The PDK used here is ASAP7 with modified .lib files: the timing, capacitance and power values were changed, while the .lef, .gds and wire RC files are unchanged. All results below are for the modified .lib, and differ from what the original PDK gives.

**config.mk**
```make
export PLATFORM = asap7
export DESIGN_NAME = conv_scheduler_flat
export DESIGN_NICKNAME = d
export VERILOG_FILES = /design/src/rtl/conv_scheduler_if.sv /design/src/rtl/conv_scheduler.sv /design/src/flat_wrapper.sv
export SDC_FILE = /design/constraint.sdc
export NUM_CORES = 1
export LEC_CHECK = 0
export BUFFER_PORTS_ARGS = -buffer_cell BUFx3_ASAP7_75t_R
export CAP_MARGIN = 20
export CORE_UTILIZATION = 60
export CORNER = TC
export DETAILED_ROUTE_END_ITERATION = 16
export MAX_ROUTING_LAYER = M5
export PLACE_DENSITY_LB_ADDON = 0.12
export SLEW_MARGIN = 40
export SYNTH_ARGS = -nofsm -noshare
export SYNTH_HDL_FRONTEND = slang
export SYNTH_SLANG_ARGS = --single-unit
export TC_NLDM_LIB_FILES = /design/modified/asap7sc7p5t_AO_RVT_TT_nldm_211120.lib /design/modified/asap7sc7p5t_INVBUF_RVT_TT_nldm_220122.lib /design/modified/asap7sc7p5t_OA_RVT_TT_nldm_211120.lib /design/modified/asap7sc7p5t_SIMPLE_RVT_TT_nldm_211120.lib /design/modified/asap7sc7p5t_SEQ_RVT_TT_nldm_220123.lib
```
**constraint.sdc**
```tcl
# times in ps, capacitances in fF
create_clock -name clk -period 1110 [get_ports clk]
set_clock_uncertainty 20 [all_clocks]
set_input_delay 0 -clock clk [delete_from_list [all_inputs] [get_ports clk]]
set_output_delay 0 -clock clk [all_outputs]
set_load 2 [all_outputs]
```
**src/rtl/conv_scheduler_if.sv**
```systemverilog
// Control/handshake bundle between the convolution scheduler and its datapath.
// The master side is the scheduler; the slave side is the buffers, MAC and output writer.
interface conv_scheduler_if #(
    parameter int ADDR_W = 8
);
    logic              start;
    logic [ADDR_W-1:0] filt_addr;
    logic [ADDR_W-1:0] img_addr;
    logic              rd_en;
    logic              mac_clr;
    logic              mac_en;
    logic              psum_valid;
    logic              out_ready;
    logic [ADDR_W-1:0] out_addr;
    logic              busy;
    logic              done;

    modport master (
        input  start, out_ready,
        output filt_addr, img_addr, rd_en, mac_clr, mac_en,
               psum_valid, out_addr, busy, done
    );

    modport slave (
        output start, out_ready,
        input  filt_addr, img_addr, rd_en, mac_clr, mac_en,
               psum_valid, out_addr, busy, done
    );
endinterface

```
**src/rtl/conv_scheduler.sv**
```systemverilog
// Sweeps every filter across a 1-D image, driving buffer addresses and MAC control,
// and hands each finished partial sum to the output writer over valid/ready.
module conv_scheduler #(
    parameter int IMG_LEN     = 16,
    parameter int FILTER_SIZE = 4,
    parameter int NUM_FILTERS = 4,
    parameter int STRIDE      = 1,
    parameter int ADDR_W      = 8
) (
    input  logic               clk,
    input  logic               rst,
    conv_scheduler_if.master   bus
);

    localparam int NUM_POS = (IMG_LEN - FILTER_SIZE) / STRIDE + 1;

    localparam logic [ADDR_W-1:0] FS_A   = ADDR_W'(FILTER_SIZE);
    localparam logic [ADDR_W-1:0] NP_A   = ADDR_W'(NUM_POS);
    localparam logic [ADDR_W-1:0] STR_A  = ADDR_W'(STRIDE);
    localparam logic [ADDR_W-1:0] T_LAST = ADDR_W'(FILTER_SIZE - 1);
    localparam logic [ADDR_W-1:0] P_LAST = ADDR_W'(NUM_POS - 1);
    localparam logic [ADDR_W-1:0] F_LAST = ADDR_W'(NUM_FILTERS - 1);
    localparam logic [ADDR_W-1:0] ONE_A  = ADDR_W'(1);

    typedef enum logic [2:0] {
        S_IDLE  = 3'd0,
        S_CLEAR = 3'd1,
        S_MAC   = 3'd2,
        S_DRAIN = 3'd3,
        S_WRITE = 3'd4,
        S_DONE  = 3'd5
    } state_t;

    state_t            state_r;
    state_t            state_nx_s;
    logic [ADDR_W-1:0] f_r, p_r, t_r;
    logic [ADDR_W-1:0] f_nx_s, p_nx_s, t_nx_s;

    logic [ADDR_W-1:0] filt_addr_s, img_addr_s, out_addr_s;
    logic              rd_en_s, mac_clr_s, psum_valid_s, busy_s, done_s;

    logic [ADDR_W-1:0] filt_addr_r, img_addr_r, out_addr_r;
    logic              rd_en_r, mac_clr_r, mac_en_r, psum_valid_r, busy_r, done_r;

    // State and sweep counter registers
    always_ff @(posedge clk or negedge rst) begin
        if (!rst) begin
            state_r <= S_IDLE;
            f_r     <= '0;
            p_r     <= '0;
            t_r     <= '0;
        end else begin
            state_r <= state_nx_s;
            f_r     <= f_nx_s;
            p_r     <= p_nx_s;
            t_r     <= t_nx_s;
        end
    end

    // Next-state and next-counter decode
    always_comb begin
        state_nx_s = state_r;
        f_nx_s     = f_r;
        p_nx_s     = p_r;
        t_nx_s     = t_r;
        case (state_r)
            S_IDLE: begin
                if (bus.start) begin
                    f_nx_s     = '0;
                    p_nx_s     = '0;
                    t_nx_s     = '0;
                    state_nx_s = S_CLEAR;
                end else begin
                    state_nx_s = S_IDLE;
                end
            end
            S_CLEAR: state_nx_s = S_MAC;
            S_MAC: begin
                if (t_r == T_LAST) begin
                    t_nx_s     = '0;
                    state_nx_s = S_DRAIN;
                end else begin
                    t_nx_s     = t_r + ONE_A;
                    state_nx_s = S_MAC;
                end
            end
            S_DRAIN: state_nx_s = S_WRITE;
            S_WRITE: begin
                // psum_valid is always high in WRITE, so out_ready alone completes the handshake
                if (bus.out_ready) begin
                    if (p_r < P_LAST) begin
                        p_nx_s     = p_r + ONE_A;
                        state_nx_s = S_CLEAR;
                    end else if (f_r < F_LAST) begin
                        p_nx_s     = '0;
                        f_nx_s     = f_r + ONE_A;
                        state_nx_s = S_CLEAR;
                    end else begin
                        state_nx_s = S_DONE;
                    end
                end else begin
                    state_nx_s = S_WRITE;
                end
            end
            S_DONE:  state_nx_s = S_IDLE;
            default: state_nx_s = S_IDLE;
        endcase
    end

    // Output decode from the upcoming state so the registered outputs line up with it
    always_comb begin
        rd_en_s      = 1'b0;
        mac_clr_s    = 1'b0;
        psum_valid_s = 1'b0;
        done_s       = 1'b0;
        busy_s       = 1'b1;
        filt_addr_s  = '0;
        img_addr_s   = '0;
        out_addr_s   = '0;
        case (state_nx_s)
            S_IDLE:  busy_s       = 1'b0;
            S_CLEAR: mac_clr_s    = 1'b1;
            S_MAC:   rd_en_s      = 1'b1;
            S_DRAIN: rd_en_s      = 1'b0;
            S_WRITE: psum_valid_s = 1'b1;
            S_DONE:  done_s       = 1'b1;
            default: busy_s       = 1'b0;
        endcase
        if (state_nx_s != S_IDLE) begin
            filt_addr_s = f_nx_s * FS_A + t_nx_s;
            img_addr_s  = p_nx_s * STR_A + t_nx_s;
            out_addr_s  = f_nx_s * NP_A + p_nx_s;
        end else begin
            filt_addr_s = '0;
            img_addr_s  = '0;
            out_addr_s  = '0;
        end
    end

    // Output registers; mac_en trails rd_en by the one-cycle buffer read latency
    always_ff @(posedge clk or negedge rst) begin
        if (!rst) begin
            filt_addr_r  <= '0;
            img_addr_r   <= '0;
            out_addr_r   <= '0;
            rd_en_r      <= 1'b0;
            mac_clr_r    <= 1'b0;
            mac_en_r     <= 1'b0;
            psum_valid_r <= 1'b0;
            busy_r       <= 1'b0;
            done_r       <= 1'b0;
        end else begin
            filt_addr_r  <= filt_addr_s;
            img_addr_r   <= img_addr_s;
            out_addr_r   <= out_addr_s;
            rd_en_r      <= rd_en_s;
            mac_clr_r    <= mac_clr_s;
            mac_en_r     <= rd_en_r;
            psum_valid_r <= psum_valid_s;
            busy_r       <= busy_s;
            done_r       <= done_s;
        end
    end

    assign bus.filt_addr  = filt_addr_r;
    assign bus.img_addr   = img_addr_r;
    assign bus.out_addr   = out_addr_r;
    assign bus.rd_en      = rd_en_r;
    assign bus.mac_clr    = mac_clr_r;
    assign bus.mac_en     = mac_en_r;
    assign bus.psum_valid = psum_valid_r;
    assign bus.busy       = busy_r;
    assign bus.done       = done_r;

endmodule

```
**src/flat_wrapper.sv**
```systemverilog
// flat-port wrapper written by rule: the top's interface ports become plain ports
module conv_scheduler_flat 
#(
    parameter int IMG_LEN     = 16,
    parameter int FILTER_SIZE = 4,
    parameter int NUM_FILTERS = 4,
    parameter int STRIDE      = 1,
    parameter int ADDR_W      = 8
)
  (clk, rst, bus_start, bus_out_ready, bus_filt_addr, bus_img_addr, bus_rd_en, bus_mac_clr, bus_mac_en, bus_psum_valid, bus_out_addr, bus_busy, bus_done);
  conv_scheduler_if #(.ADDR_W(ADDR_W)) bus_i ();
  input  logic clk;
  input  logic rst;
  input wire logic [$bits(bus_i.start)-1:0] bus_start;
  input wire logic [$bits(bus_i.out_ready)-1:0] bus_out_ready;
  output wire logic [$bits(bus_i.filt_addr)-1:0] bus_filt_addr;
  output wire logic [$bits(bus_i.img_addr)-1:0] bus_img_addr;
  output wire logic [$bits(bus_i.rd_en)-1:0] bus_rd_en;
  output wire logic [$bits(bus_i.mac_clr)-1:0] bus_mac_clr;
  output wire logic [$bits(bus_i.mac_en)-1:0] bus_mac_en;
  output wire logic [$bits(bus_i.psum_valid)-1:0] bus_psum_valid;
  output wire logic [$bits(bus_i.out_addr)-1:0] bus_out_addr;
  output wire logic [$bits(bus_i.busy)-1:0] bus_busy;
  output wire logic [$bits(bus_i.done)-1:0] bus_done;
  assign bus_i.start = bus_start;
  assign bus_i.out_ready = bus_out_ready;
  assign bus_filt_addr = bus_i.filt_addr;
  assign bus_img_addr = bus_i.img_addr;
  assign bus_rd_en = bus_i.rd_en;
  assign bus_mac_clr = bus_i.mac_clr;
  assign bus_mac_en = bus_i.mac_en;
  assign bus_psum_valid = bus_i.psum_valid;
  assign bus_out_addr = bus_i.out_addr;
  assign bus_busy = bus_i.busy;
  assign bus_done = bus_i.done;
  conv_scheduler #(.IMG_LEN(IMG_LEN), .FILTER_SIZE(FILTER_SIZE), .NUM_FILTERS(NUM_FILTERS), .STRIDE(STRIDE), .ADDR_W(ADDR_W)) u_core (.clk(clk), .rst(rst), .bus(bus_i));
endmodule
```
**asap7_excerpts/config.mk**
```make
# Excerpt of asap7/config.mk
# The design's config.mk overrides what is set with ?=.
export DONT_USE_CELLS          = *x1p*_ASAP7* *xp*_ASAP7*
export DONT_USE_CELLS          += SDF* ICG*
export IO_PLACER_H             ?= M4
export IO_PLACER_V             ?= M5
export MIN_ROUTING_LAYER       ?= M2
export MIN_CLK_ROUTING_LAYER   ?= M4
export MAX_ROUTING_LAYER       ?= M7
```
**asap7_excerpts/tech.lef**
```lef
# Excerpt of asap7/lef/asap7_tech_1x_201209.lef
LAYER M1
  TYPE ROUTING ;
  DIRECTION VERTICAL ;
  PITCH 0.036 ;
  WIDTH 0.018 ;
END M1
LAYER M2
  TYPE ROUTING ;
  DIRECTION HORIZONTAL ;
  WIDTH 0.018 ;
  PITCH 0.045 0.036 ;
END M2
LAYER M3
  TYPE ROUTING ;
  DIRECTION VERTICAL ;
  PITCH 0.036 ;
  WIDTH 0.018 ;
END M3
LAYER M4
  TYPE ROUTING ;
  DIRECTION HORIZONTAL ;
  PITCH 0.048 ;
  WIDTH 0.024 ;
END M4
LAYER M5
  TYPE ROUTING ;
  DIRECTION VERTICAL ;
  PITCH 0.048 ;
  WIDTH 0.024 ;
END M5
LAYER M6
  TYPE ROUTING ;
  DIRECTION HORIZONTAL ;
  PITCH 0.064 ;
  WIDTH 0.032 ;
END M6
LAYER M7
  TYPE ROUTING ;
  DIRECTION VERTICAL ;
  PITCH 0.064 ;
  WIDTH 0.032 ;
  TYPE ROUTING ;
  DIRECTION VERTICAL ;
END M7
# Excerpt of asap7/lef/asap7sc7p5t_28_R_1x_220121a.lef
SITE asap7sc7p5t
  CLASS CORE ;
  SIZE 0.054 BY 0.270 ;
END asap7sc7p5t
```
**asap7_excerpts/setRC.tcl**
```tcl
# Excerpt of asap7/setRC.tcl
# kohm/um and fF/um, for estimates until the routed wires are extracted.
set_layer_rc -layer M2 -resistance 4.62311E-02 -capacitance 1.84542E-01
set_layer_rc -layer M3 -resistance 3.63251E-02 -capacitance 1.53955E-01
set_layer_rc -layer M4 -resistance 2.03083E-02 -capacitance 1.89434E-01
set_layer_rc -layer M5 -resistance 1.93005E-02 -capacitance 1.71593E-01
set_layer_rc -layer M6 -resistance 1.18619E-02 -capacitance 1.76146E-01
set_layer_rc -layer M7 -resistance 1.25311E-02 -capacitance 1.47030E-01
set_wire_rc -signal -resistance 3.23151E-02 -capacitance 1.73323E-01
set_wire_rc -clock -resistance 5.13971E-02 -capacitance 1.44549E-01
```
**asap7_excerpts/modified/cells.lib**
```liberty
/* Modified .lib (not the original ASAP7 values) */
/* An excerpt, not the whole library; the values are the modified ones that the flow read. It holds,
   for a selection of cell families, the type with the most total area after synthesis. Some cells
   of the worst setup path after layout are included. Some of that path's arcs have their delay
   table, with only the index points near the path's slews and loads. Where several tables fit an
   arc's edges, the slowest sets its delay; tables that set no delay on this path are left out. The
   other tables are samples, cut to their first index points. Units and nominal conditions, the same
   in each file, are given once. Everything else is left out. */
/* /design/modified/asap7sc7p5t_AO_RVT_TT_nldm_211120.lib (modified) */
library (asap7sc7p5t_AO_RVT_TT_nldm_211120) {
  delay_model : table_lookup;
  capacitive_load_unit (1,ff);
  leakage_power_unit : "1pW";
  time_unit : "1ps";
  voltage_unit : "1V";
  nom_voltage : 0.7;
  lu_table_template (delay_template_7x7_x1) {
    variable_1 : input_net_transition;
    variable_2 : total_output_net_capacitance;
  }
  cell (AO21x1_ASAP7_75t_R) {
    area : 0.08748;
    leakage_power () {
      value : 81.2931;
    }
    pin (Y) {
      direction : output;
      function : "(A1 * A2) + (B)";
      timing () {
        related_pin : "A1";
        timing_sense : positive_unate;
        timing_type : combinational;
        cell_rise (delay_template_7x7_x1) {
          index_1 ("5, 10, 20");
          index_2 ("0.72, 1.44, 2.88");
          values ( \
            "23.2233, 27.7815, 36.0641", \
            "24.7664, 29.3224, 37.5974", \
            "27.601, 32.1617, 40.4536" \
          );
        }
      }
    }
    pin (A1) {
      direction : input;
      capacitance : 0.483742;
    }
    pin (A2) {
      direction : input;
      capacitance : 0.495917;
    }
    pin (B) {
      direction : input;
      capacitance : 0.496541;
    }
  }
}
/* /design/modified/asap7sc7p5t_INVBUF_RVT_TT_nldm_220122.lib (modified) */
library (asap7sc7p5t_INVBUF_RVT_TT_nldm_211120) {
  lu_table_template (delay_template_7x7_x1) {
    variable_1 : input_net_transition;
    variable_2 : total_output_net_capacitance;
  }
  cell (BUFx2_ASAP7_75t_R) {
    area : 0.0729;
    leakage_power () {
      value : 122.783;
    }
    pin (Y) {
      direction : output;
      function : "A";
      timing () {
        related_pin : "A";
        timing_sense : positive_unate;
        timing_type : combinational;
        cell_rise (delay_template_7x7_x1) {
          index_1 ("5, 10, 20");
          index_2 ("1.44, 2.88, 5.76");
          values ( \
            "31.0218, 37.0954, 48.0401", \
            "34.2781, 40.2242, 51.3694", \
            "40.1959, 46.1822, 57.0785" \
          );
        }
      }
    }
    pin (A) {
      direction : input;
      capacitance : 0.619764;
    }
  }
  cell (INVx1_ASAP7_75t_R) {
    area : 0.04374;
    leakage_power () {
      value : 59.8558;
    }
    pin (Y) {
      direction : output;
      function : "!A";
      timing () {
        related_pin : "A";
        timing_sense : negative_unate;
        timing_type : combinational;
        cell_rise (delay_template_7x7_x1) {
          index_1 ("10, 20, 40, 80");
          index_2 ("1.44, 2.88, 5.76");
          values ( \
            "19.9793, 29.7782, 49.4294", \
            "26.262, 36.4031, 55.8269", \
            "35.6016, 48.5661, 68.7345", \
            "48.3721, 66.634, 93.4297" \
          );
        }
      }
    }
    pin (A) {
      direction : input;
      capacitance : 0.743914;
    }
  }
}
/* /design/modified/asap7sc7p5t_OA_RVT_TT_nldm_211120.lib (modified) */
library (asap7sc7p5t_OA_RVT_TT_nldm_211120) {
  lu_table_template (delay_template_7x7_x1) {
    variable_1 : input_net_transition;
    variable_2 : total_output_net_capacitance;
  }
  cell (OAI21x1_ASAP7_75t_R) {
    area : 0.11664;
    leakage_power () {
      value : 140.085;
    }
    pin (Y) {
      direction : output;
      function : "(!A1 * !A2) + (!B)";
      timing () {
        related_pin : "A1";
        timing_sense : negative_unate;
        timing_type : combinational;
        cell_rise (delay_template_7x7_x1) {
          index_1 ("5, 10");
          index_2 ("0.72, 1.44");
          values ( \
            "11.3648, 14.4995", \
            "13.0335, 16.1997" \
          );
        }
      }
    }
    pin (A1) {
      direction : input;
      capacitance : 0.94554;
    }
    pin (A2) {
      direction : input;
      capacitance : 0.809622;
    }
    pin (B) {
      direction : input;
      capacitance : 1.06309;
    }
  }
}
/* /design/modified/asap7sc7p5t_SIMPLE_RVT_TT_nldm_211120.lib (modified) */
library (asap7sc7p5t_SIMPLE_RVT_TT_nldm_211120) {
  lu_table_template (delay_template_7x7_x1) {
    variable_1 : input_net_transition;
    variable_2 : total_output_net_capacitance;
  }
  power_lut_template (power_template_7x7_x1) {
    variable_1 : input_transition_time;
    variable_2 : total_output_net_capacitance;
  }
  cell (AND2x2_ASAP7_75t_R) {
    area : 0.08748;
    leakage_power () {
      value : 106.348;
    }
    pin (Y) {
      direction : output;
      function : "(A * B)";
    }
    pin (A) {
      direction : input;
      capacitance : 0.589658;
    }
    pin (B) {
      direction : input;
      capacitance : 0.642113;
    }
  }
  cell (AND5x1_ASAP7_75t_R) {
    area : 0.11664;
    pin (Y) {
      direction : output;
      function : "(A * B * C * D * E)";
      timing () {
        related_pin : "D";
        timing_sense : positive_unate;
        timing_type : combinational;
        cell_rise (delay_template_7x7_x1) {
          index_1 ("40, 80");
          index_2 ("5.76, 11.52");
          values ( \
            "129.595, 175.73", \
            "139.332, 185.748" \
          );
        }
      }
    }
    pin (A) {
      direction : input;
      capacitance : 0.628854;
    }
    pin (B) {
      direction : input;
      capacitance : 0.570548;
    }
    pin (C) {
      direction : input;
      capacitance : 0.569415;
    }
    pin (D) {
      direction : input;
      capacitance : 0.571171;
    }
    pin (E) {
      direction : input;
      capacitance : 0.616129;
    }
  }
  cell (FAx1_ASAP7_75t_R) {
    area : 0.20412;
    leakage_power () {
      value : 140.045;
    }
    pin (CON) {
      direction : output;
      function : "(!A * !B) + (!A * !CI) + (!B * !CI)";
      timing () {
        related_pin : "B";
        timing_sense : negative_unate;
        timing_type : combinational;
        when : "(A * !CI)";
        cell_fall (delay_template_7x7_x1) {
          index_1 ("20, 40, 80");
          index_2 ("0.72, 1.44, 2.88, 5.76");
          values ( \
            "26.4086, 31.9619, 42.8249, 64.1469", \
            "33.7241, 40.0568, 51.1257, 72.6331", \
            "43.8988, 52.3992, 66.6942, 90.2045" \
          );
        }
      }
      timing () {
        related_pin : "B";
        timing_sense : negative_unate;
        timing_type : combinational;
        when : "(!A * CI)";
        cell_rise (delay_template_7x7_x1) {
          index_1 ("10, 20, 40");
          index_2 ("0.72, 1.44, 2.88");
          values ( \
            "28.4217, 35.9451, 50.6778", \
            "32.4708, 40.0651, 54.8064", \
            "40.502, 48.2317, 62.9751" \
          );
        }
      }
      internal_power () {
        related_pin : "CI";
        when : "(!A * B)";
        rise_power (power_template_7x7_x1) {
          index_1 ("5, 10, 20");
          index_2 ("0.72, 1.44");
          values ( \
            "0.250684, 0.251658", \
            "0.248911, 0.249768", \
            "0.2435, 0.246099" \
          );
        }
      }
    }
    pin (SN) {
      direction : output;
      function : "(A * B * !CI) + (A * !B * CI) + (!A * B * CI) + (!A * !B * !CI)";
    }
    pin (A) {
      direction : input;
      capacitance : 1.47984;
    }
    pin (B) {
      direction : input;
      capacitance : 1.61734;
    }
    pin (CI) {
      direction : input;
      capacitance : 1.21051;
    }
  }
  cell (NAND2x1_ASAP7_75t_R) {
    area : 0.08748;
    leakage_power () {
      value : 53.8289;
    }
    pin (Y) {
      direction : output;
      function : "(!A) + (!B)";
      timing () {
        related_pin : "A";
        timing_sense : negative_unate;
        timing_type : combinational;
        cell_rise (delay_template_7x7_x1) {
          index_1 ("5, 10");
          index_2 ("0.72, 1.44");
          values ( \
            "18.2637, 23.4807", \
            "21.2828, 26.671" \
          );
        }
      }
    }
    pin (A) {
      direction : input;
      capacitance : 1.00999;
    }
    pin (B) {
      direction : input;
      capacitance : 1.01014;
    }
  }
  cell (NOR2x1_ASAP7_75t_R) {
    area : 0.08748;
    leakage_power () {
      value : 81.2422;
    }
    pin (Y) {
      direction : output;
      function : "(!A * !B)";
      timing () {
        related_pin : "B";
        timing_sense : negative_unate;
        timing_type : combinational;
        cell_fall (delay_template_7x7_x1) {
          index_1 ("40, 80");
          index_2 ("1.44, 2.88, 5.76, 11.52");
          values ( \
            "20.1616, 26.9904, 37.4856, 56.7205", \
            "26.7393, 36.1575, 50.1637, 71.8082" \
          );
        }
      }
    }
    pin (A) {
      direction : input;
      capacitance : 0.871183;
    }
    pin (B) {
      direction : input;
      capacitance : 0.884947;
    }
  }
  cell (OR3x1_ASAP7_75t_R) {
    area : 0.08748;
    leakage_power () {
      value : 109.653;
    }
    pin (Y) {
      direction : output;
      function : "(A) + (B) + (C)";
      timing () {
        related_pin : "A";
        timing_sense : positive_unate;
        timing_type : combinational;
        cell_rise (delay_template_7x7_x1) {
          index_1 ("5, 10");
          index_2 ("0.72, 1.44, 2.88");
          values ( \
            "18.3605, 22.5837, 30.6094", \
            "20.673, 24.8882, 32.9265" \
          );
        }
      }
    }
    pin (A) {
      direction : input;
      capacitance : 0.615169;
    }
    pin (B) {
      direction : input;
      capacitance : 0.575184;
    }
    pin (C) {
      direction : input;
      capacitance : 0.575482;
    }
  }
  cell (TIEHIx1_ASAP7_75t_R) {
    area : 0.04374;
    leakage_power () {
      value : 0.832991;
    }
    pin (H) {
      direction : output;
      function : "1";
    }
  }
  cell (XNOR2x2_ASAP7_75t_R) {
    area : 0.16038;
    leakage_power () {
      value : 198.691;
    }
    pin (Y) {
      direction : output;
      function : "(A * B) + (!A * !B)";
      timing () {
        related_pin : "A";
        timing_sense : negative_unate;
        timing_type : combinational;
        when : "!B";
        cell_fall (delay_template_7x7_x1) {
          index_1 ("40, 80, 160");
          index_2 ("1.44, 2.88");
          values ( \
            "50.1123, 54.3121", \
            "57.6812, 61.8651", \
            "68.2802, 72.4761" \
          );
        }
      }
      internal_power () {
        related_pin : "B";
        when : "!A";
        rise_power (power_template_7x7_x1) {
          index_1 ("5, 10, 20");
          index_2 ("1.44, 2.88, 5.76");
          values ( \
            "0.66598, 0.676639, 0.687114", \
            "0.660596, 0.670813, 0.680904", \
            "0.652667, 0.662884, 0.67355" \
          );
        }
      }
    }
    pin (A) {
      direction : input;
      capacitance : 0.81703;
    }
    pin (B) {
      direction : input;
      capacitance : 0.789892;
    }
  }
}
/* /design/modified/asap7sc7p5t_SEQ_RVT_TT_nldm_220123.lib (modified) */
library (asap7sc7p5t_SEQ_RVT_TT_nldm_220123) {
  lu_table_template (delay_template_7x7) {
    variable_1 : input_net_transition;
    variable_2 : total_output_net_capacitance;
  }
  power_lut_template (passive_power_template_7x1) {
    variable_1 : input_transition_time;
  }
  cell (DFFASRHQNx1_ASAP7_75t_R) {
    area : 0.37908;
    leakage_power () {
      value : 233.73;
    }
    pin (QN) {
      direction : output;
      function : "IQN";
      timing () {
        related_pin : "CLK";
        timing_sense : non_unate;
        timing_type : rising_edge;
        cell_rise (delay_template_7x7) {
          index_1 ("20, 40, 80");
          index_2 ("2.88, 5.76, 11.52");
          values ( \
            "103.038, 123.77, 159.489", \
            "111.232, 131.969, 167.653", \
            "122.849, 143.586, 179.296" \
          );
        }
      }
    }
    pin (CLK) {
      direction : input;
      capacitance : 0.555479;
      internal_power () {
        when : "(!D * !RESETN * !SETN * !QN)";
        rise_power (passive_power_template_7x1) {
          index_1 ("5, 10");
          values ( \
            "0.261674, 0.258826" \
          );
        }
      }
    }
    pin (D) {
      direction : input;
      capacitance : 0.674015;
    }
    pin (RESETN) {
      direction : input;
      capacitance : 0.887748;
    }
    pin (SETN) {
      direction : input;
      capacitance : 1.29534;
    }
    ff (IQN,IQNN) {
      clear : "!SETN";
      clocked_on : "CLK";
      next_state : "!D";
      preset : "!RESETN";
    }
  }
}
```
# results with the modified .lib
# --- After elaboration in Yosys (flattened, before gate mapping) ---
# Cells that the tools add are included.
word_totals:
  reg_bits: 57
  out_inout_bits: 30
classes:
  n_addsub: 6
  multipliers: 1
  n_lt_le_gt_ge: 2
  n_eq_ne: 10
  n_mux: 27
  reduce_logical: 3
ops:
  columns: ["op", "n"]
  rows:
  - ["2-to-1 mux 8 bit", 13]
  - ["one-hot mux 8 bit (2 select lines)", 3]
  - ["adder 8 x 1 -> 8 bit (second input constant)", 3]
  - ["adder 8 bit", 3]
  - ["one-hot mux 3 bit (5 select lines)", 1]
  - ["== test 3 x 2 -> 1 bit (second input constant)", 4]
  - ["== test 3 bit (second input constant)", 3]
  - ["2-to-1 mux 3 bit", 3]
  - ["== test 8 x 2 -> 1 bit (second input constant)", 1]
  - ["< comparator 8 x 2 -> 1 bit (second input constant)", 1]
  - ["< comparator 8 x 4 -> 1 bit (second input constant)", 1]
  - ["multiplier 8 x 4 -> 8 bit (second input constant)", 1]
  - ["2-to-1 mux 1 bit", 7]
  - ["== test 3 x 1 -> 1 bit (second input constant)", 2]
  - ["OR reduction 5 bit", 1]
  - ["zero test 3 bit", 1]
  - ["nonzero test 3 bit", 1]

# --- Longest topological paths before layout ---
depth:
  depth_word: 8
  depth_mapped: 19
  depth_no_buf: 18

# --- Least setup slack after synthesis ---
# Ideal clock, no wire load.
synth_path:
  kind: "register to register"
  start: "register u_core.f_r[5]"
  end: "register u_core.out_addr_r[7], in the netlist u_core.bus.out_addr[7]"
  setup_ps: 38.2
  t_arrival_ps: 968.9
  required_ps: 1051.8
  setup_slack_ps: 82.9
  path_stages_with_launch: 19
  path_buffers: 0
  synth_period_minus_slack_ps: 1027.1
  cell_sequence: "DFFASRHQNx1 > AND4x1 > AND2x2 > AND5x1 > NOR2x1 > INVx1 > XNOR2x2 > XNOR2x2 > FAx1 > INVx1 > FAx1 > MAJx2 > MAJx2 > FAx1 > XOR2x2 > XNOR2x2 > XNOR2x2 > XNOR2x2 > AND2x2"
synth_between:
  elab_chain_cells: 8
  word_cells_on_any_way: 19
  cone_classes: "add/sub: 2; mul: 1; order compare: 1; mux: 14; reduce/logical: 1"
synth_lines:
  columns: ["element", "line", "source"]
  rows:
  - ["from (decl)", "conv_scheduler.sv:36", "logic [ADDR_W-1:0] f_r, p_r, t_r;"]
  - ["from (signal assigned)", "conv_scheduler.sv:54", "f_r <= f_nx_s;"]
  - ["< comparator 8 x 2 -> 1 bit", "conv_scheduler.sv:94", "end else if (f_r < F_LAST) begin"]
  - ["2-to-1 mux 8 bit", "conv_scheduler.sv:94", null]
  - ["2-to-1 mux 8 bit", "conv_scheduler.sv:91", "if (p_r < P_LAST) begin"]
  - ["2-to-1 mux 8 bit", "conv_scheduler.sv:90", "if (bus.out_ready) begin"]
  - ["one-hot mux 8 bit (2 select lines)", "conv_scheduler.sv:66", "case (state_r)"]
  - ["via u_core.f_nx_s[1]", "conv_scheduler.sv:37", "logic [ADDR_W-1:0] f_nx_s, p_nx_s, t_nx_s;"]
  - ["multiplier 8 x 4 -> 8 bit", "conv_scheduler.sv:132", "out_addr_s = f_nx_s * NP_A + p_nx_s;"]
  - ["adder 8 bit", "conv_scheduler.sv:132", null]
  - ["2-to-1 mux 8 bit", "conv_scheduler.sv:129", "if (state_nx_s != S_IDLE) begin"]
  - ["via u_core.out_addr_s[7]", "conv_scheduler.sv:39", "logic [ADDR_W-1:0] filt_addr_s, img_addr_s, out_addr_s;"]
  - ["to (signal assigned)", "conv_scheduler.sv:155", "out_addr_r <= out_addr_s;"]
  - ["to (decl)", "conv_scheduler.sv:42", "logic [ADDR_W-1:0] filt_addr_r, img_addr_r, out_addr_r;"]
# The timed path passes the listed nets, and every way through them passes these cells.

# --- Worst setup path in the final report ---
# Ends and elaborated chain as after synthesis.

# --- The excerpt's cells in the synthesized netlist ---
synth_cells_by_type:
  columns: ["cell", "n", "area_um2"]
  rows:
  - ["DFFASRHQNx1", 57, 21.608]
  - ["XNOR2x2", 22, 3.528]
  - ["FAx1", 17, 3.470]
  - ["INVx1", 60, 2.624]
  - ["NOR2x1", 28, 2.449]
  - ["AND2x2", 19, 1.662]
  - ["AO21x1", 13, 1.137]
  - ["OAI21x1", 9, 1.050]
  - ["NAND2x1", 11, 0.962]
  - ["OR3x1", 10, 0.875]
  - ["BUFx2", 8, 0.583]
  - ["AND5x1", 1, 0.117]
  - ["TIEHIx1", 1, 0.044]
  - ["other types (22)", 73, 9.200]
  - ["total", 329, 49.310]

# --- Slew, load and delay along the final worst setup path ---
# Loads are pin plus wire capacitance. Wire resistance can move a delay away from a plain table lookup.
layout_path_start:
  kind: "register to register"
  launch_clk_at_ps: 126.5
layout_path_arcs:
  columns: ["cell", "arc", "edges", "wire_delay_in_ps", "in_slew_ps", "fanout", "load_cap_fF", "cell_delay_ps"]
  rows:
  - ["DFFASRHQNx1", "CLK to QN", "rise to rise", 0.0, 61.1, 4, 3.18, 119.4]
  - ["AND4x1", "C to Y", "rise to rise", 0.2, 62.2, 2, 1.57, 84.3]
  - ["AND2x2", "B to Y", "rise to rise", 0.1, 44.7, 5, 4.30, 72.0]
  - ["AND5x1", "D to Y", "rise to rise", 0.1, 49.4, 2, 1.64, 98.8]
  - ["NOR2x1", "B to Y", "rise to fall", 0.1, 49.3, 4, 3.98, 33.3]
  - ["INVx1", "A to Y", "fall to rise", 0.4, 39.8, 5, 3.75, 54.4]
  - ["XNOR2x2", "A to Y", "rise to fall", 0.3, 70.9, 2, 1.55, 56.2]
  - ["XNOR2x2", "B to Y", "fall to fall", 0.1, 16.0, 1, 1.69, 34.2]
  - ["FAx1", "B to CON", "fall to rise", 0.1, 15.3, 2, 2.10, 44.9]
  - ["FAx1", "CON to SN", "rise to fall", 0.0, 75.2, 1, 0.84, 31.3]
  - ["INVx1", "A to Y", "fall to rise", 0.0, 42.2, 1, 1.73, 38.9]
  - ["FAx1", "B to CON", "rise to fall", 0.1, 45.2, 2, 2.18, 47.5]
  - ["MAJx2", "C to Y", "fall to fall", 0.2, 57.1, 1, 0.81, 49.8]
  - ["MAJx2", "C to Y", "fall to fall", 0.1, 14.7, 1, 1.29, 38.3]
  - ["FAx1", "CI to CON", "fall to rise", 0.1, 17.2, 1, 0.88, 30.4]
  - ["XOR2x2", "B to Y", "rise to fall", 0.1, 66.1, 1, 0.90, 40.7]
  - ["XNOR2x2", "A to Y", "fall to rise", 0.1, 12.9, 1, 0.86, 34.4]
  - ["XNOR2x2", "B to Y", "rise to fall", 0.1, 12.0, 1, 0.74, 39.8]
  - ["XNOR2x2", "B to Y", "fall to rise", 0.1, 11.0, 1, 0.66, 32.8]
  - ["AND2x2", "B to Y", "rise to rise", 0.0, 11.0, 1, 1.00, 39.6]
layout_capture:
  t_arrival_ps: 1149.9
  required_ps: 1188.8
  setup_slack_ps: 38.9

# results with the modified .lib
==> summary.txt <==
STA
  – Endpoints failing setup: 0
  – Slew @ Worst Pin: approximately 180 ps
  – Final WS setup: 38.9 ps
  – Setup TNS: 0 ps
  – F_max: ~930 MHz
  – Tmin final: 1071 ps
  – Final period util: a little over nine tenths
  – Worst slew margin: roughly 45%
  – RSZ-0062 raised after global routing: no
  – Final Hold Viols: 0
  – Max-slew violation count: 0

Cells and area
  – Commonest non-fill, non-tap cell in the layout: INVx1
  – ANT cells: 0
  – Util after Layout: 72.5%
  – Fillers: ~430
  – Area Growth Syn to Fin: 18.1%
  – Fin area: between 50 and 60 µm²
  – Fraction of final layout cells sized beyond drive strength 1: roughly 34%
  – Most frequent cells in the layout: INVx1, DFFASRHQNx1, TIEHIx1
  – Nets@finish: 459

Place
  – Number of port buffers: 33
  – Detailed Place HPWL: 630 µm
  – Setup WS pre-CTS: 37.2 ps
  – Cell Area, Placed: 55.6 µm²
  – Final Wtd Congestion: about 0.6

Global route
  – Vias in the first global route: 2871
  – Pin count of the biggest net entering global routing: 38
  – GRT overflow: 0
  – GRT Resource Usage Total: between 10% and 20%
  – First-pass GRT wire length: 1340 µm

CTS
  – Root Buffer: BUFx2
  – Max Root-Sink Buffers: 2
  – Htree depth: 3
  – Clock-pin slew on the worst setup and hold paths: approximately 61 ps
  – Worst-Skew Late Latency: approximately 130 ps
  – Clock Sinks: 57
  – CTS buffer count: 9
  – CTS tree: built
  – Post-CTS sizing: 0

Pwr
  – Maximum VDD drop: between 1 and 1.5 mV
  – PD cells: between 3000 and 4000 nW/µm²
  – Leak: around 40 nW

Setup path
  – Worst path required time: between 1000 and 1500 ps
  – Setup crit start: u_core.f_r[5]
  – Worst r2r dst: u_core.bus.out_addr[7]
  – CP max FO: 5
  – Critical-path cell list: AND4x1 -> AND2x2 -> AND5x1 -> NOR2x1 -> INVx1 -> XNOR2x2 -> XNOR2x2 -> FAx1 -> INVx1 -> FAx1 -> MAJx2 -> MAJx2 -> FAx1 -> XOR2x2 -> XNOR2x2 -> XNOR2x2 -> XNOR2x2 -> AND2x2
  – Largest stage delay on the critical path: between 100 and 150 ps
  – Reg2reg setup slack: slightly below 40 ps
  – RR Startpoint: u_core.f_r[5]
  – Crit-path most repeated cell: XNOR2x2
  – CP Capture Point: u_core.bus.out_addr[7]
  – Worst Path Arrival: 1150 ps
  – Type of origin of the critical path: register
  – CP Class: reg -> reg
  – Slowest CP cell: DFFASRHQNx1
  – Crit. End Element: register
  – Reg2reg path depth: 18

Yosys
  – Mapped Cells: around 330
  – Simple-Gate Fraction of Synth Area: 20.3%
  – Synth cell types: 35
  – Largest family of logic cells by synthesized area: simple AND/OR/NAND/NOR gates
  – Sequential-to-total area share from yosys stat: approximately 44%
  – Adder-Cell Fraction of Synth Area: under 10%
  – Synth warn: 1
  – Synth Cell Area: roughly 49 µm²
  – Compound-Gate Fraction of Synth Area: around 10%
  – Avg Synthesized Cell Area: about 0.15 µm²
  – XOR/XNOR Fraction of Synth Area: a little under 9%
  – #FFs+latches synth: 57

Hold path
  – Hold Path Stages: 4
  – Hold Path Class: in -> reg

Status
  – Status: completed

Floorplanning
  – Die X: around 11 µm
  – DIE HEIGHT: approximately 11 µm
  – DIE AREA: between 100 and 150 µm²
  – Row Count: 33
  – Starting Density: 61.4%
  – Core area: approximately 80 µm²
  – Top-level port count: 34

Route
  – WL M3: about 420 µm
  – Drt total wl: a little over 800 µm
  – DR pass1 iterations: 3
  – Via Count: ~3000
  – Antenna Nets Post-Route: 0
  – DR iter-0 viols: between 90 and 100
  – Routed wire length on M4: about 90 µm
  – Avg Vias per Cell: approximately 5.9
  – Routed length per placed instance: between 1.5 and 2 µm
  – DRC: 0
  – M2 WL: about 280 µm

Job
  – Max cap viols: 0
cell usage after synthesis (all sizes together):
cell,number,area share [%]
INV,62,5.9
AO32,1,0.24
OA21,5,1.0
MAJ,4,1.1
AND4,8,1.7
TIEHI,1,0.089
OAI21,9,2.1
AO21,13,2.3
AND2,28,6.0
AOI21,3,0.71
OA211,5,1.2
OA33,1,0.30
FA,17,7.0
AND5,1,0.24
XNOR2,22,7.2
NAND3,1,0.33
OR2,6,1.1
AO31,1,0.47
XOR2,5,1.6
NAND2,11,2.0
DFFASRHQN,57,44
NOR2,28,5.0
BUF,13,3.0
OR3,10,1.8
AOI22,2,0.59
AND3,8,1.4
OR4,4,0.83
AOI211,3,1.1
critical path, delay by kind of cell, from the launching register on:
| kind | cells | cell delay (ps) |
|---|---|---|
| and+or+nand+nor | 5 | 328 |
| buffers and inverters | 2 | 93 |
| adders and majority gates | 5 | 242 |
| DFF | 1 | 119 |
| xor gates and xnor gates | 6 | 238 |
layer usage:
metal / vias up / share of wire, % / GRT usage [%]
M3: 211 / 51 / 17.9
M7: - / 0 / -
M1: 1150 / - / -
M5: 0 / 2.6 / 2.32
M6: 0 / 0 / -
M4: 22 / 11 / 2.56
M2: 1637 / 35 / 20.0
report_power, final:
part / internal [mW] / total (mW) / switching (mW)
Clock: 0.0231 / 0.0480 / 0.0249
Combinational: 0.0590 / 0.121 / 0.0623
Sequential: 0.0535 / 0.0621 / 0.00858
registers in the layout, summed over array words and instances, names as in the netlist:
signal	flops
u_core.bus.busy	1
u_core.bus.done	1
u_core.bus.filt_addr	8
u_core.bus.img_addr	8
u_core.bus.mac_clr	1
u_core.bus.mac_en	1
u_core.bus.out_addr	8
u_core.bus.psum_valid	1
u_core.bus.rd_en	1
u_core.f_r	8
u_core.p_r	8
u_core.state_r	3
u_core.t_r	8
worst min-delay path by stage:
| stage | slack (ps) | endpoint | start |
|---|---|---|---|
| 2_1_floorplan | -51 | u_core.bus.busy | rst |
| 3_3_place_gp | -0.9 | u_core.bus.busy | rst |
| 3_5_place_dp | -0.1 | u_core.bus.busy | rst |
| 4_1_cts | 3 | u_core.p_r[7] | bus_start |
| 5_1_grt | 2 | u_core.p_r[7] | bus_start |
| 6_report | 9 | u_core.p_r[7] | bus_start |
cell families (layout without fill, tap and decap cells):
kind of cell	count (synthesis)	after routing
and+or+nand+nor	105	105
buffers and inverters	75	133
DFF	57	57
AOI/OAI and AO/OA	43	43
xor gates and xnor gates	27	27
adders and majority gates	21	21
other	1	57
timing repair:
item	4_1_cts	5_1_grt
hold endpoints to repair	32	5
hold buffers	8	2
setup buffers	0	4
endpoints found under the setup margin	0	1
through the flow:
stage	power, mW	hold WS (ps)	cells
final	0.232	8.75	509
after global routing	0.240	2.43	509
after CTS	0.232	2.90	501
after detailed placement	0.184	-0.131	477
after global placement	0.183	-0.937	477
after floorplan	0.180	-51.1	385
layout make-up:
| cell class | instances | area [µm²] | area share [%] |
|---|---|---|---|
| multi-input cells | 196 | 23.3 | 40.0 |
| flip-flops and latches | 57 | 21.6 | 37.1 |
| repair buffers | 55 | 4.74 | 8.14 |
| inverters | 62 | 2.89 | 4.96 |
| tie cells | 57 | 2.49 | 4.28 |
| well taps | 66 | 1.92 | 3.31 |
| clock buffers | 14 | 1.15 | 1.98 |
| clock inverters | 2 | 0.131 | 0.225 |
Power figures use the tool's default switching activity.
